==> src/rtl/keypad_calc_pkg.sv <==
// Purpose: shared types and constants for the keypad calculator datapath.
// Latency: n/a (declarations only).
// Backpressure: n/a.
// Contents: ALU op encoding, sequencer states, scan-result type with its
// "no key" sentinel, column drive after reset, lowest-row priority helper.
package keypad_calc_pkg;

  typedef enum logic [2:0] {
    OP_ADD = 3'd0,
    OP_SUB = 3'd1,
    OP_AND = 3'd2,
    OP_OR  = 3'd3,
    OP_XOR = 3'd4,
    OP_SHL = 3'd5,
    OP_MUL = 3'd6,
    OP_CMP = 3'd7
  } op_e;

  typedef enum logic [1:0] {
    ST_IDLE = 2'd0,
    ST_EXEC = 2'd1,
    ST_MUL  = 2'd2,
    ST_DONE = 2'd3
  } state_e;

  // Result of (part of) one keypad scan: vld=0 means nothing pressed so far.
  typedef struct packed {
    logic       vld;
    logic [3:0] code;   // {row_idx, col_idx}
  } scan_key_t;

  localparam scan_key_t  KEY_NONE  = 5'b0_0000;
  localparam logic [3:0] COL_RESET = 4'b0001;

  // Lowest set row index wins when several rows are high.
  function automatic logic [1:0] low_row_idx(input logic [3:0] rows);
    low_row_idx = 2'd0;
    for (int i = 3; i >= 0; i--) begin
      if (rows[i]) low_row_idx = 2'(i);
    end
  endfunction

endpackage

==> src/rtl/keypad_calc_core_scanner.sv <==
// Purpose: 4x4 keypad column scanner with full-scan debounce and release lockout.
// Latency: key_valid DEB_SCANS full scans after a stable press (+/- one dwell).
// Backpressure: none; key_valid is a one-cycle pulse that must be taken when seen.
// Ports: i_clk/i_reset (sync, active-high); i_row_in rows in; o_col_out one-hot
// column drive; o_key_valid accept pulse; o_key_code {row,col} of last accepted key.
module keypad_scanner
  import keypad_calc_pkg::*;
#(
  parameter int SCAN_DIV  = 1000,
  parameter int DEB_SCANS = 3
) (
  input  logic       i_clk,
  input  logic       i_reset,
  input  logic [3:0] i_row_in,
  output logic [3:0] o_col_out,
  output logic       o_key_valid,
  output logic [3:0] o_key_code
);

  localparam int DIV_W = $clog2(SCAN_DIV);
  localparam int CNT_W = $clog2(DEB_SCANS + 1);
  localparam logic [DIV_W-1:0] DIV_LAST   = DIV_W'(SCAN_DIV - 1);
  localparam logic [CNT_W-1:0] CNT_ACCEPT = CNT_W'(DEB_SCANS);

  logic [DIV_W-1:0] r_div;
  logic [1:0]       r_col;
  scan_key_t        r_scan;     // first key found so far in the current scan
  logic [3:0]       r_cand;     // key being debounced
  logic [CNT_W-1:0] r_cnt;      // consecutive scans that reported r_cand
  logic             r_locked;   // r_cand already accepted, waiting for release
  logic             r_key_valid;
  logic [3:0]       r_key_code;

  logic             w_last;
  logic             w_scan_done;
  logic             w_same;
  logic             w_accept;
  scan_key_t        w_col_key;
  scan_key_t        w_scan_now;
  logic [CNT_W-1:0] w_cnt_nxt;

  always_comb begin
    w_last         = (r_div == DIV_LAST);
    w_scan_done    = w_last && (r_col == 2'd3);
    w_col_key      = KEY_NONE;
    w_col_key.vld  = |i_row_in;
    w_col_key.code = {low_row_idx(i_row_in), r_col};
    // An earlier column in this scan keeps priority over later ones.
    w_scan_now     = r_scan.vld ? r_scan : w_col_key;
    w_same         = (r_cnt != '0) && (w_scan_now.code == r_cand);
    w_cnt_nxt      = w_same ? (r_cnt + CNT_W'(1)) : CNT_W'(1);
    w_accept       = w_scan_now.vld && !(w_same && r_locked) && (w_cnt_nxt == CNT_ACCEPT);
  end

  always_ff @(posedge i_clk) begin
    if (i_reset) begin
      r_div       <= '0;
      r_col       <= 2'd0;
      r_scan      <= KEY_NONE;
      r_cand      <= 4'h0;
      r_cnt       <= '0;
      r_locked    <= 1'b0;
      r_key_valid <= 1'b0;
      r_key_code  <= 4'h0;
    end else begin
      r_key_valid <= 1'b0;
      if (w_last) begin
        r_div  <= '0;
        r_col  <= r_col + 2'd1;
        r_scan <= w_scan_done ? KEY_NONE : w_scan_now;
      end else begin
        r_div  <= r_div + DIV_W'(1);
      end

      if (w_scan_done) begin
        if (!w_scan_now.vld) begin
          // A full empty scan is the release.
          r_cnt    <= '0;
          r_locked <= 1'b0;
        end else if (!(w_same && r_locked)) begin
          // A new key (or still-debouncing same key) advances or restarts the count.
          r_cand   <= w_scan_now.code;
          r_cnt    <= w_cnt_nxt;
          r_locked <= w_accept;
          if (w_accept) begin
            r_key_valid <= 1'b1;
            r_key_code  <= w_scan_now.code;
          end
        end
      end
    end
  end

  assign o_col_out   = COL_RESET << r_col;
  assign o_key_valid = r_key_valid;
  assign o_key_code  = r_key_code;

endmodule

==> src/rtl/keypad_calc_core.sv <==
// Purpose: keypad digit entry, NREGS register file and 8-op ALU under a sequencer.
// Latency: single-cycle ops 2 edges start->result, MUL DATA_W+1 edges.
// Backpressure: start is accepted only in IDLE (busy low); otherwise ignored.
// Ports: i_clk/i_reset; i_row_in/o_col_out keypad pins; o_key_valid/o_key_code/o_entry
// entry path; i_wr_en/i_wr_addr commit; i_addr_a/i_addr_b/i_op/i_start launch;
// o_busy, o_result, o_result_valid, o_carry, o_zero results and flags.
module keypad_calc_core
  import keypad_calc_pkg::*;
#(
  parameter int DATA_W    = 8,
  parameter int NREGS     = 4,
  parameter int SCAN_DIV  = 1000,
  parameter int DEB_SCANS = 3
) (
  input  logic                     i_clk,
  input  logic                     i_reset,
  input  logic [3:0]               i_row_in,
  output logic [3:0]               o_col_out,
  output logic                     o_key_valid,
  output logic [3:0]               o_key_code,
  output logic [DATA_W-1:0]        o_entry,
  input  logic                     i_wr_en,
  input  logic [$clog2(NREGS)-1:0] i_wr_addr,
  input  logic [$clog2(NREGS)-1:0] i_addr_a,
  input  logic [$clog2(NREGS)-1:0] i_addr_b,
  input  logic [2:0]               i_op,
  input  logic                     i_start,
  output logic                     o_busy,
  output logic [DATA_W-1:0]        o_result,
  output logic                     o_result_valid,
  output logic                     o_carry,
  output logic                     o_zero
);

  localparam int SH_W   = $clog2(DATA_W);
  localparam int STEP_W = $clog2(DATA_W);
  localparam logic [STEP_W-1:0] STEP_LAST = STEP_W'(DATA_W - 1);

  logic                  w_key_valid;
  logic [3:0]            w_key_code;

  logic [DATA_W-1:0]     r_entry;
  logic [DATA_W-1:0]     r_regs [NREGS];
  state_e                r_state;
  state_e                w_state_nxt;
  logic [DATA_W-1:0]     r_a;
  logic [DATA_W-1:0]     r_b;          // also the multiplier, shifted right per step
  op_e                   r_op;
  logic [2*DATA_W-1:0]   r_mcand;      // multiplicand, shifted left per step
  logic [2*DATA_W-1:0]   r_prod;
  logic [STEP_W-1:0]     r_step;
  logic [DATA_W-1:0]     r_result;
  logic                  r_carry;
  logic                  r_zero;

  logic [DATA_W:0]       w_sum;
  logic [DATA_W:0]       w_shl;        // bit DATA_W is the last bit shifted out
  logic [SH_W-1:0]       w_shamt;
  logic [DATA_W-1:0]     w_alu_res;
  logic                  w_alu_carry;
  logic                  w_alu_zero;
  logic [2*DATA_W-1:0]   w_prod_nxt;

  keypad_scanner #(
    .SCAN_DIV  (SCAN_DIV),
    .DEB_SCANS (DEB_SCANS)
  ) u_scanner (
    .i_clk       (i_clk),
    .i_reset     (i_reset),
    .i_row_in    (i_row_in),
    .o_col_out   (o_col_out),
    .o_key_valid (w_key_valid),
    .o_key_code  (w_key_code)
  );

  // Entry shifts in digits; a commit clears it, but a digit landing in the
  // same cycle becomes the first digit of the next entry.
  always_ff @(posedge i_clk) begin
    if (i_reset) begin
      r_entry <= '0;
    end else if (i_wr_en) begin
      r_entry <= w_key_valid ? DATA_W'(w_key_code) : '0;
    end else if (w_key_valid) begin
      r_entry <= {r_entry[DATA_W-5:0], w_key_code};
    end
  end

  always_ff @(posedge i_clk) begin
    if (i_reset) begin
      for (int i = 0; i < NREGS; i++) r_regs[i] <= '0;
    end else if (i_wr_en) begin
      r_regs[i_wr_addr] <= r_entry;
    end
  end

  always_ff @(posedge i_clk) begin
    if (i_reset) r_state <= ST_IDLE;
    else         r_state <= w_state_nxt;
  end

  always_comb begin
    w_state_nxt = r_state;
    case (r_state)
      ST_IDLE: if (i_start) w_state_nxt = (op_e'(i_op) == OP_MUL) ? ST_MUL : ST_EXEC;
      ST_EXEC: w_state_nxt = ST_DONE;
      ST_MUL:  if (r_step == STEP_LAST) w_state_nxt = ST_DONE;
      ST_DONE: w_state_nxt = ST_IDLE;
      default: w_state_nxt = ST_IDLE;
    endcase
  end

  always_comb begin
    w_alu_res   = '0;
    w_alu_carry = 1'b0;
    w_sum       = {1'b0, r_a} + {1'b0, r_b};
    w_shamt     = r_b[SH_W-1:0];
    w_shl       = {1'b0, r_a} << w_shamt;
    case (r_op)
      OP_ADD: begin w_alu_res = w_sum[DATA_W-1:0]; w_alu_carry = w_sum[DATA_W]; end
      OP_SUB: begin w_alu_res = r_a - r_b;         w_alu_carry = (r_a < r_b);   end
      OP_AND: w_alu_res = r_a & r_b;
      OP_OR:  w_alu_res = r_a | r_b;
      OP_XOR: w_alu_res = r_a ^ r_b;
      OP_SHL: begin
        w_alu_res   = w_shl[DATA_W-1:0];
        w_alu_carry = (w_shamt != '0) && w_shl[DATA_W];
      end
      OP_CMP: w_alu_carry = (r_a < r_b);
      default: w_alu_res = '0;
    endcase
    w_alu_zero = (r_op == OP_CMP) ? (r_a == r_b) : (w_alu_res == '0);
    w_prod_nxt = r_prod + (r_b[0] ? r_mcand : '0);
  end

  // Operands are latched at launch so later register writes cannot disturb
  // an operation in flight.
  always_ff @(posedge i_clk) begin
    if (i_reset) begin
      r_a      <= '0;
      r_b      <= '0;
      r_op     <= OP_ADD;
      r_mcand  <= '0;
      r_prod   <= '0;
      r_step   <= '0;
      r_result <= '0;
      r_carry  <= 1'b0;
      r_zero   <= 1'b0;
    end else begin
      case (r_state)
        ST_IDLE: begin
          if (i_start) begin
            r_a     <= r_regs[i_addr_a];
            r_b     <= r_regs[i_addr_b];
            r_op    <= op_e'(i_op);
            r_mcand <= {{DATA_W{1'b0}}, r_regs[i_addr_a]};
            r_prod  <= '0;
            r_step  <= '0;
          end
        end
        ST_EXEC: begin
          r_result <= w_alu_res;
          r_carry  <= w_alu_carry;
          r_zero   <= w_alu_zero;
        end
        ST_MUL: begin
          r_prod  <= w_prod_nxt;
          r_mcand <= r_mcand << 1;
          r_b     <= r_b >> 1;
          r_step  <= r_step + STEP_W'(1);
          if (r_step == STEP_LAST) begin
            r_result <= w_prod_nxt[DATA_W-1:0];
            r_carry  <= |w_prod_nxt[2*DATA_W-1:DATA_W];
            r_zero   <= (w_prod_nxt[DATA_W-1:0] == '0);
          end
        end
        default: ;
      endcase
    end
  end

  assign o_key_valid    = w_key_valid;
  assign o_key_code     = w_key_code;
  assign o_entry        = r_entry;
  assign o_busy         = (r_state != ST_IDLE);
  assign o_result_valid = (r_state == ST_DONE);
  assign o_result       = r_result;
  assign o_carry        = r_carry;
  assign o_zero         = r_zero;

endmodule
==> config.mk <==
export PLATFORM = ihp-sg13g2
export DESIGN_NAME = keypad_calc_core
export DESIGN_NICKNAME = d
export VERILOG_FILES = /design/src/rtl/keypad_calc_pkg.sv /design/src/rtl/keypad_calc_core_scanner.sv /design/src/rtl/keypad_calc_core.sv
export SDC_FILE = /design/constraint.sdc
export NUM_CORES = 1
export LEC_CHECK = 0
export BUFFER_PORTS_ARGS = -buffer_cell sg13g2_buf_2
export CORE_MARGIN = 35
export CORE_UTILIZATION = 33
export CTS_CLUSTER_SIZE = 7
export DETAILED_ROUTE_END_ITERATION = 6
export GPL_ROUTABILITY_DRIVEN = 1
export REMOVE_ABC_BUFFERS = 1
export SKIP_LAST_GASP = 1
export SLEW_MARGIN = 10
export SYNTH_ARGS = -nofsm -noshare
export SYNTH_HDL_FRONTEND = slang
export SYNTH_SLANG_ARGS = --single-unit
==> constraint.sdc <==
create_clock -name i_clk -period 3.9 [get_ports i_clk]
set_clock_uncertainty 0.15 [all_clocks]
set_input_delay 0.39 -clock i_clk [delete_from_list [all_inputs] [get_ports i_clk]]
set_output_delay 0.39 -clock i_clk [all_outputs]
set_load 0.005 [all_outputs]
==> results.rst, run 1 <==
.. list-table::
   :header-rows: 1

   * - Metric
     - Value
   * - Max-fanout violation count
     - 1
   * - Leakage power figure
     - a little under 2000 nW
   * - Residual antenna-violating net count after detailed routing
     - 0
   * - Count of buffers from port buffering
     - 45
   * - Run status
     - finished with violations
   * - Starting Density
     - 0.335
   * - Number of remaining DRC errors
     - 0
   * - Max Cap Viol
     - 0
   * - Standard cell core area
     - 48700 sq um
   * - Buffer count from post-CTS setup fixing
     - 0
   * - Hold-fix buffer count after cts
     - 0
   * - Total CTS buffers
     - about 50
   * - Total global routing overflow
     - 0
   * - Share of total power in combinational logic
     - 0.081
   * - Post-synthesis register bit count
     - 135
   * - 1st-iter DRT viols
     - 424
   * - Max_slew headroom
     - 0.843
   * - Cell type with the largest total area after synthesis
     - dfrbpq_1
   * - Count of antenna diodes in the layout
     - 0
   * - Total negative slack
     - 0 ns
   * - Share of synthesized area occupied by flip-flops and latches
     - 0.405
   * - Power share of the sequential group
     - 0.486
   * - Endpoint class of the critical path
     - register
   * - Synthesized cell area
     - between 15000 and 20000 sq um
   * - Tapcell count
     - 0
   * - Final period utilization
     - 0.647
   * - Routability Congestion
     - 0.499
   * - Metal4 WL
     - 807 um
   * - Number of search-and-repair iterations in the first detailed-routing pass
     - 5
   * - Peak supply drop
     - 3.46 mV
   * - Number of fill cells in the layout
     - 3131
   * - Number of clock sinks
     - 135
   * - I/O pins
     - 46
   * - Internal Dissipation
     - between 3 and 4 mW
   * - First-pass GRT wire length
     - 51900 um
   * - Cells taking the most area after synthesis
     - dfrbpq_1 41%, nand2_1 6.1%, o21ai_1 6.0%
   * - Min Tclk post-route
     - 2.52 ns
   * - Height of the die
     - a little under 300 um
   * - Path type of the worst min-delay path
     - input pin to register
   * - CP Launch Type
     - register
   * - Gate count after technology mapping
     - roughly 1100
   * - Number of warnings printed during yosys synthesis
     - 1
   * - Metal3 Track Usage GR
     - 0.0830
   * - DR vias/cell
     - between 6 and 7
   * - F_max
     - 396 MHz
   * - Metal2 global-route usage
     - 0.121
   * - Clock tree from TritonCTS
     - built
   * - CTS H-Tree Depth
     - 5
   * - Routed length on Metal2
     - 17100 um
   * - Final Hold Viols
     - 0
   * - Final setup vio count
     - 0
   * - Worst setup path category
     - register to register
   * - NetSw
     - 0.739 mW
   * - Net Sw Frac
     - 0.185
   * - Cell area power density
     - 210 nW/um^2
   * - RSZ-0062 raised after global routing
     - false
   * - Number of standard-cell rows in the floorplan
     - between 50 and 60
   * - Top-area cell type share of the netlist area
     - 0.405
   * - CTS resizes
     - 0
   * - Vias in the first global route
     - 8223
   * - Area of combinational cells with multiple inputs
     - between 8000 and 9000 sq um
   * - Final core area utilization
     - 0.390
   * - Routed length on Metal3
     - 14700 um
   * - Final Routed Wirelength
     - 32700 um
   * - Violations in the final reports
     - fanout limit
   * - Clock tree root buffer cell
     - buf_8
   * - Number of distinct library cell variants in the gate-level netlist after synthesis
     - 31
   * - Post-DP HPWL
     - 25700 um
   * - Pin count of the biggest net entering global routing
     - 17
   * - Clock latency reported for the late side of the worst-skew pair
     - 0.37 ns
   * - Number of antenna violations at the first check in global routing
     - 0
   * - Global Route Metal4 Usage
     - 0
   * - Most crowded layer after global routing
     - Metal2
   * - Clock-pin slew on the worst setup and hold paths
     - 0.02 ns
   * - Via count
     - between 8000 and 9000
   * - Syn Area/Cell
     - 14.2 sq um
   * - Die Wd
     - 292 um
   * - Aggregate global-route resource usage
     - 0.0500
   * - Die ar.
     - 85500 sq um
   * - Critical path data required time
     - between 3 and 4 ns
   * - Part of the total power dissipated in the clock network
     - 0.433
   * - Largest fanout on the critical path
     - 7
   * - Arrival @ worst endpoint
     - about 2.6 ns
   * - Ratio of cells with drive above 1 in the final layout
     - 0.0706
   * - Max-slew violation count
     - 0
   * - Area delta synth->final
     - 16.6%
   * - Sequential cell area in the final layout
     - about 6600 sq um
   * - Post-layout nets
     - 1371
   * - Actual slew at the worst max-slew pin
     - 0.394 ns
   * - Longest Clk Path Bufs
     - 3
   * - Routed length per placed instance
     - around 24 um
-- path summary, 6_finish.rpt --
check | start | to | slack [ns] | depth (start not counted)
min | i_op[0] | r_op[0] | 0.05 | 3
max reg2reg | r_b[0] | o_carry | 1.38 | 14
min reg2reg | o_result[0] | o_result[0] | 0.14 | 2
max | r_b[0] | o_carry | 1.38 | 14
-- stage by stage --
step / cell area (sq um) / hold WS, ns / cells / setup slack [ns] / total power, mW
final: 19000 / 0.0528 / 1359 / 1.38 / 3.99
after global routing: 19000 / 0.0205 / 1359 / 1.16 / 4.13
after global placement: 17500 / 0.133 / 1303 / 1.51 / 2.27
after floorplan: 16400 / 0.113 / 1168 / 1.29 / 2.15
after detailed placement: 17500 / 0.136 / 1303 / 1.42 / 2.27
after CTS: 19000 / 0.0226 / 1359 / 1.41 / 4.02
-- cell usage after synthesis, drive strengths merged --
cell and n:
a21o 9, a21oi 102, a221oi 32, a22oi 31, and2 18, and3 7, and4 3, buf 112
dfrbpq 135, inv 51, mux2 19, mux4 16, nand2 137, nand2b 15, nand3 42, nand3b 9
nand4 15, nor2 128, nor2b 40, nor3 38, nor4 14, o21ai 107, or2 8, or3 3
or4 1, tiehi 1, xnor2 29, xor2 24
-- cells by family (layout without fill, tap and decap cells) --
kind of cell / Yosys count / count (layout) / synth area share
AOI/OAI and AO/OA: 281 / 281 / 0.173
and+or+nand+nor: 478 / 478 / 0.245
buffers and inverters: 163 / 242 / 0.0702
muxes: 35 / 35 / 0.0585
DFF: 135 / 135 / 0.405
other: 1 / 135 / 0.000445
xor gates and xnor gates: 53 / 53 / 0.0472
-- power groups by stage --
stage / registers (mW) / logic [mW] / clock network [mW]
after floorplan: 1.96 / 0.189 / 0
after global placement: 1.95 / 0.315 / 0
after detailed placement: 1.96 / 0.317 / 0
after CTS: 1.94 / 0.319 / 1.76
after global routing: 1.94 / 0.358 / 1.83
final: 1.94 / 0.322 / 1.73
-- sequential cells by signal, indices dropped and copies added, names as in the netlist, 2 cells and up --
signal / flops
o_entry: 8
o_result: 8
r_a: 8
r_b: 8
r_mcand: 16
r_op: 3
r_prod: 16
r_regs: 32
r_state: 2
r_step: 3
u_scanner.o_key_code: 4
u_scanner.r_cand: 4
u_scanner.r_cnt: 2
u_scanner.r_col: 2
u_scanner.r_div: 10
u_scanner.r_scan: 5
-- placed cells by master (no fill, tap or decap), drive strengths merged --
cell type and instances:
a21o 9, a21oi 102, a221oi 32, a22oi 31, and2 18, and3 7, and4 3, buf 184
dfrbpq 135, inv 58, mux2 19, mux4 16, nand2 137, nand2b 15, nand3 42, nand3b 9
nand4 15, nor2 128, nor2b 40, nor3 38, nor4 14, o21ai 107, or2 8, or3 3
or4 1, tiehi 135, xnor2 29, xor2 24
-- metal layers --
layer | share of wire | vias to the layer above
Metal3 | 0.45 | 159
Metal4 | 0.025 | 6
Metal1 | - | 4353
Metal5 | 0.00070 | -
Metal2 | 0.52 | 3712
-- final cells by class --
class,count,area share
sequential,135,0.348
multi-input combinational,847,0.449
timing repair buffer,135,0.0558
clock buffer,49,0.0791
tie,135,0.0515
clock inverter,7,0.00200
inverter,51,0.0146
-- critical path: stages, from the launching register on --
cell      delay [ns]
dfrbpq_1        0.23
buf_1           0.15
buf_1           0.15
nand2_1         0.11
nor3_1          0.12
a221oi_1        0.06
a221oi_1        0.27
o21ai_1         0.18
nand3_1         0.15
o21ai_1         0.14
a221oi_1        0.20
or3_1           0.12
and3_1          0.12
xnor2_1         0.08
a221oi_1        0.14
(Power assumes the default switching activity.)
==> run 2, diff against run 1 <==
- clock period: 3.9 -> 2.6 ns (I/O delays scaled with it)
==> results.rst, run 2 (same netlist as run 1, synthesis figures left out) <==
.. list-table::
   :header-rows: 1

   * - Metric
     - Value
   * - Run status
     - finished with violations
   * - Violations in the final reports
     - fanout limit
   * - Final period utilization
     - 0.922
   * - F_max
     - 417 MHz
   * - Clock tree from TritonCTS
     - built
   * - Metal3 Track Usage GR
     - 0.0815
   * - Max Cap Viol
     - 0
   * - Height of the die
     - just under 300 um
   * - Endpoint class of the critical path
     - register
   * - Via count
     - 8306
   * - Ratio of cells with drive above 1 in the final layout
     - 0.0761
   * - Metal2 global-route usage
     - 0.120
   * - Arrival @ worst endpoint
     - 2.48 ns
   * - Post-layout total power
     - 6.00 mW
   * - Count of buffers from port buffering
     - 45
   * - Starting Density
     - 0.335
   * - Standard cell core area
     - around 49000 sq um
   * - Number of remaining DRC errors
     - 0
   * - Number of clock sinks
     - between 100 and 150
   * - Number of standard-cell rows in the floorplan
     - 58
   * - Count of antenna diodes in the layout
     - 0
   * - Clock-pin slew on the worst setup and hold paths
     - 0.03 ns
   * - DR vias/cell
     - 6.08
   * - Total negative slack
     - 0 ns
   * - Routability Congestion
     - 0.512
   * - Number of fill cells in the layout
     - 3081
   * - Longest Clk Path Bufs
     - 3
   * - Max-fanout violation count
     - 1
   * - Number of search-and-repair iterations in the first detailed-routing pass
     - 4
   * - Worst slack, placed
     - 0.136 ns
   * - CTS H-Tree Depth
     - 5
   * - Leakage power figure
     - 1930 nW
   * - CP Launch Type
     - register
   * - Post-layout nets
     - 1378
   * - Reg with most FFs
     - r_regs
   * - Pin count of the biggest net entering global routing
     - 17
   * - Final Hold Viols
     - 0
   * - Number of antenna violations at the first check in global routing
     - 0
   * - Most crowded layer after global routing
     - Metal2
   * - Path type of the worst min-delay path
     - input pin to register
   * - Clock latency reported for the late side of the worst-skew pair
     - 0.38 ns
   * - Total global routing overflow
     - 0
   * - Most frequent standard cell in the layout excluding fill and tap cells
     - nand2_1
   * - Largest fanout on the critical path
     - 8
   * - Worst setup slack after layout
     - 0.203 ns
   * - Die ar.
     - roughly 85000 sq um
   * - Worst setup path category
     - register to register
   * - Post-DP HPWL
     - roughly 25000 um
   * - Peak supply drop
     - 14.1 mV
   * - Max-slew violation count
     - 0
   * - Total CTS buffers
     - between 40 and 50
   * - Vias in the first global route
     - between 8000 and 9000
   * - Max_slew headroom
     - 0.763
   * - Min Tclk post-route
     - 2.40 ns
   * - Aggregate global-route resource usage
     - 0.0496
   * - Die Wd
     - 292 um
   * - Flip-flop count of the largest register after layout
     - 32
   * - 1st-iter DRT viols
     - 449
   * - First-pass GRT wire length
     - 51200 um
   * - Tapcell count
     - 0
   * - Routed length per placed instance
     - 23.7 um
   * - Cell area power density
     - about 310 nW/um^2
   * - Actual slew at the worst max-slew pin
     - 0.594 ns
   * - Clock tree root buffer cell
     - buf_8
   * - I/O pins
     - 46
   * - Residual antenna-violating net count after detailed routing
     - 0
   * - Critical path data required time
     - ~2.7 ns
   * - RSZ-0062 raised after global routing
     - false
   * - Area delta synth->final
     - 17.3%
   * - Largest regs
     - r_regs: 32 flops, r_mcand: 16 flops, r_prod: 16 flops
   * - Final Routed Wirelength
     - 32400 um
   * - Global Route Metal4 Usage
     - 0.000796
   * - Top library cells by usage in the layout, fill and taps aside
     - 137 x nand2_1, 135 x tiehi, 134 x dfrbpq_1
   * - Final setup vio count
     - 0
-- run 2: worst paths after layout --
check	startpoint	end	slack, ns	depth (start not counted)
worst max register to register	r_b[0]	o_carry	0.20	15
worst min-delay path	i_wr_addr[0]	r_regs[1][0]	0.04	3
worst min register to register	o_result[1]	o_result[1]	0.14	2
worst max-delay path	r_b[0]	o_carry	0.20	15
-- run 2: worst max-delay path, stage by stage, from the launching register on --
cell	delay (ns)
dfrbpq_2	0.23
buf_1	0.16
buf_2	0.15
o21ai_1	0.06
a221oi_1	0.17
a221oi_1	0.07
buf_2	0.12
o21ai_1	0.16
nand3_1	0.13
buf_4	0.11
a21oi_1	0.08
o21ai_1	0.10
xnor2_1	0.14
mux2_1	0.20
nor4_1	0.14
a221oi_1	0.10
-- run 2: final cells by class --
cell class                 count  area, sq um  share of cell area
sequential                   135         6620               0.346
clock inverter                 7         38.1             0.00199
multi-input combinational    847         8550               0.447
inverter                      51          279              0.0146
timing repair buffer         142         1170              0.0613
clock buffer                  49         1500              0.0786
tie                          135          980              0.0512
-- run 2: metrics by stage --
stage,hold WS [ns],utilization,cells,area [sq um]
finish,0.0384,0.393,1366,19100
global route,0.00815,0.393,1366,19100
CTS,0.0191,0.392,1363,19100
detailed placement,0.134,0.359,1302,17500
global placement,0.133,0.359,1302,17500
floorplan,0.113,-,1168,16400
-- run 2: repair_timing --
item,4_1_cts,5_1_grt
setup buffers,0,3
hold buffers,5,0
hold endpoints to repair,7,0
setup endpoints to repair,0,5
resized for setup,0,3
-- run 2: power by group --
group          total (mW)  switching [mW]  internal [mW]
clock                2.60           0.768           1.83
combinational       0.486           0.308          0.178
sequential           2.91          0.0378           2.88
total                6.00            1.11           4.88
-- run 2: per-layer routing --
metal / up-vias / wire length, um / share of wire
Metal1: 4377 / - / -
Metal4: 2 / 945 / 0.029
Metal2: 3738 / 16700 / 0.52
Metal3: 189 / 14700 / 0.46
Metal5: - / 22 / 0.00068
==> run 3, diff against run 2 <==
- CTS_CLUSTER_DIAMETER: unset -> 60
- SETUP_SLACK_MARGIN: unset -> 0.5
- SYNTH_HIERARCHICAL: unset -> 1
==> results.rst, run 3 <==
.. list-table::
   :header-rows: 1

   * - Metric
     - Value
   * - CP Launch Type
     - register
   * - RSZ-0062 raised after global routing
     - true
   * - Vias in the first global route
     - 8905
   * - Commonest cells in the netlist
     - 164 x nand2_1, 135 x dfrbpq_1, 118 x nor2_1, 114 x o21ai_1, 100 x a21oi_1
   * - Endpoint class of the critical path
     - register
   * - Most crowded layer after global routing
     - Metal2
   * - Actual slew at the worst max-slew pin
     - 0.419 ns
   * - Die Wd
     - 298 um
   * - Aggregate global-route resource usage
     - 0.0527
   * - Number of remaining DRC errors
     - 0
   * - Gate count after technology mapping
     - 1206
   * - Min Tclk post-route
     - 2.02 ns
   * - Residual antenna-violating net count after detailed routing
     - 0
   * - Final setup vio count
     - 0
   * - Count of antenna diodes in the layout
     - 0
   * - Pin count of the biggest net entering global routing
     - 17
   * - Global Route Metal4 Usage
     - 0.000520
   * - Ratio of cells with drive above 1 in the final layout
     - 0.103
   * - Total global routing overflow
     - 0
   * - Hold Path Origin
     - i_wr_addr[1]
   * - First-pass GRT wire length
     - between 50000 and 60000 um
   * - Peak supply drop
     - between 9 and 10 mV
   * - Longest Clk Path Bufs
     - 3
   * - Number of standard-cell rows in the floorplan
     - 59
   * - Via count
     - 8982
   * - I/O pins
     - 46
   * - Flip-flop count of the largest register after layout
     - 32
   * - Number of warnings printed during yosys synthesis
     - 4
   * - Reg with most FFs
     - r_regs
   * - Max_slew headroom
     - 0.833
   * - Syn Area/Cell
     - 14.2 sq um
   * - Worst slack, placed
     - between 0.2 and 0.3 ns
   * - Run status
     - finished with violations
   * - Final Routed Wirelength
     - 36400 um
   * - Max Cap Viol
     - 0
   * - Post-layout nets
     - approximately 1500
   * - Largest regs
     - r_regs: 32 flops, r_mcand: 16 flops, r_prod: 16 flops
   * - Area delta synth->final
     - 18.4%
   * - Number of antenna violations at the first check in global routing
     - 0
   * - Max-fanout violation count
     - 1
   * - CTS H-Tree Depth
     - 5
   * - Count of buffers from port buffering
     - 45
   * - Most frequent standard cell in the layout excluding fill and tap cells
     - nand2_1
   * - Launching element of the worst setup path
     - r_b[0]
   * - Final period utilization
     - 0.777
   * - Number of distinct library cell variants in the gate-level netlist after synthesis
     - 36
   * - Number of fill cells in the layout
     - 3251
   * - Total negative slack
     - 0 ns
   * - Clock tree root buffer cell
     - buf_8
   * - Clock latency reported for the late side of the worst-skew pair
     - 0.37 ns
   * - Top library cells by usage in the layout, fill and taps aside
     - 162 x nand2_1, 135 x tiehi, 125 x dfrbpq_1
   * - Metal2 global-route usage
     - 0.131
   * - Clock-pin slew on the worst setup and hold paths
     - roughly 0.02 ns
   * - Arrival @ worst endpoint
     - 2.09 ns
   * - Routed length per placed instance
     - 25.0 um
   * - Primary FF master, synth
     - dfrbpq_1
   * - Largest fanout on the critical path
     - 7
   * - Path type of the worst min-delay path
     - input pin to register
   * - Tapcell count
     - 0
   * - Synthesized cell area
     - 17100 sq um
   * - Max-slew violation count
     - 0
   * - Total CTS buffers
     - about 50
   * - Leakage power figure
     - 1980 nW
   * - Standard cell core area
     - ~50000 sq um
   * - Metal3 Track Usage GR
     - 0.0842
   * - Leading cell type by number of instances after synthesis
     - nand2_1
   * - Critical path data required time
     - 2.67 ns
   * - Die ar.
     - 88800 sq um
   * - Violations in the final reports
     - fanout limit
   * - Routability Congestion
     - 0.480
   * - Cells taking the most area after synthesis
     - dfrbpq_1 39%, nand2_1 6.9%, o21ai_1 6.0%
   * - DR vias/cell
     - 6.17
   * - Cell area power density
     - ~300 nW/um^2
   * - Height of the die
     - 298 um
   * - Total placed cells including tap cells
     - 1366
   * - Cell type with the largest total area after synthesis
     - dfrbpq_1
   * - Clock tree from TritonCTS
     - built
   * - Share of synthesized area occupied by flip-flops and latches
     - 0.386
   * - F_max
     - between 400 and 500 MHz
   * - Post-synthesis register bit count
     - around 140
   * - Starting Density
     - 0.338
   * - 1st-iter DRT viols
     - 579
   * - Final Hold Viols
     - 0
   * - Reg-to-reg critical path startpoint
     - r_b[0]
   * - Number of search-and-repair iterations in the first detailed-routing pass
     - 5
   * - Number of standard cells in the final layout excluding fillers
     - between 1000 and 1500
   * - Number of clock sinks
     - 135
   * - Post-DP HPWL
     - 28200 um
   * - Setup slack, reg-to-reg
     - 0.58 ns
   * - Worst setup path category
     - register to register
   * - Worst slack on hold paths
     - roughly 0.04 ns
   * - Top-area cell type share of the netlist area
     - 0.386
   * - Worst setup slack after layout
     - between 0.5 and 0.6 ns
==> run 3: cell types whose count changed after synthesis, moves of 7 or more <==
cell      previous run  this run
buf_1              100        85
nor4_1              14         7
a221oi_1            32        41
o21ai_1            107       114
nor2_1             128       118
nand2b_1            15        32
nand2_1            137       164
buf_2                6        18
a21o_1               9        18
==> run 3: repair_timing <==
action,CTS,global route
setup buffers,5,23
gates resized for setup,8,40
pin swaps,2,28
endpoints found under the hold margin,7,0
setup endpoints to repair,9,8
hold buffers,6,0
==> run 3: worst max-delay path, stage by stage (launching register included) <==
cell,delay [ns]
dfrbpq_2,0.22
buf_2,0.13
buf_2,0.12
buf_4,0.12
nor3_1,0.05
a21oi_1,0.11
o21ai_1,0.08
a221oi_1,0.14
and4_1,0.21
and4_1,0.17
nand4_1,0.12
a21o_1,0.15
a221oi_1,0.11
==> run 3: kinds of logic after synthesis <==
logic type	synth area share
AND/OR/NAND/NOR	0.255
AO/OA/AOI/OAI	0.182
buffers and inverters	0.0691
flip-flops	0.386
XOR/XNOR	0.0423
multiplexers	0.0655
other	0.000847
==> run 3: path summary, 6_finish.rpt <==
kind	end	cells after the start
setup / recovery	o_zero	12
hold / removal	r_regs[0][0]	4
setup reg to reg	o_zero	12
hold reg to reg	o_result[3]	2
==> run 3: cell type report <==
type	instances	area, sq um	area share
clock buffer	49	1500	0.0741
clock inverter	7	38.1	0.00188
inverter	52	290	0.0143
multi-input combinational	910	9390	0.463
sequential	135	6630	0.327
tie	135	980	0.0483
timing repair buffer	168	1470	0.0722
==> run 3: layer usage <==
metal,routed length (um),up-vias,share of wire
Metal5,2,-,0.000055
Metal4,1250,2,0.034
Metal3,15800,212,0.43
Metal2,19300,4088,0.53
Metal1,-,4680,-
==> run 3: power breakdown <==
group	total, mW	switching (mW)	internal, mW
clock	2.61	0.776	1.83
sequential	2.92	0.0422	2.88
combinational	0.575	0.348	0.227
==> run 3: through the flow <==
step           total power [mW]   util  instance area, sq um
6_report                   6.10  0.400                 20300
4_1_cts                    6.10  0.394                 20000
3_3_place_gp               3.47  0.360                 18300
2_1_floorplan              3.27      -                 17200
3_5_place_dp               3.47  0.360                 18300
5_1_grt                    6.30  0.400                 20300
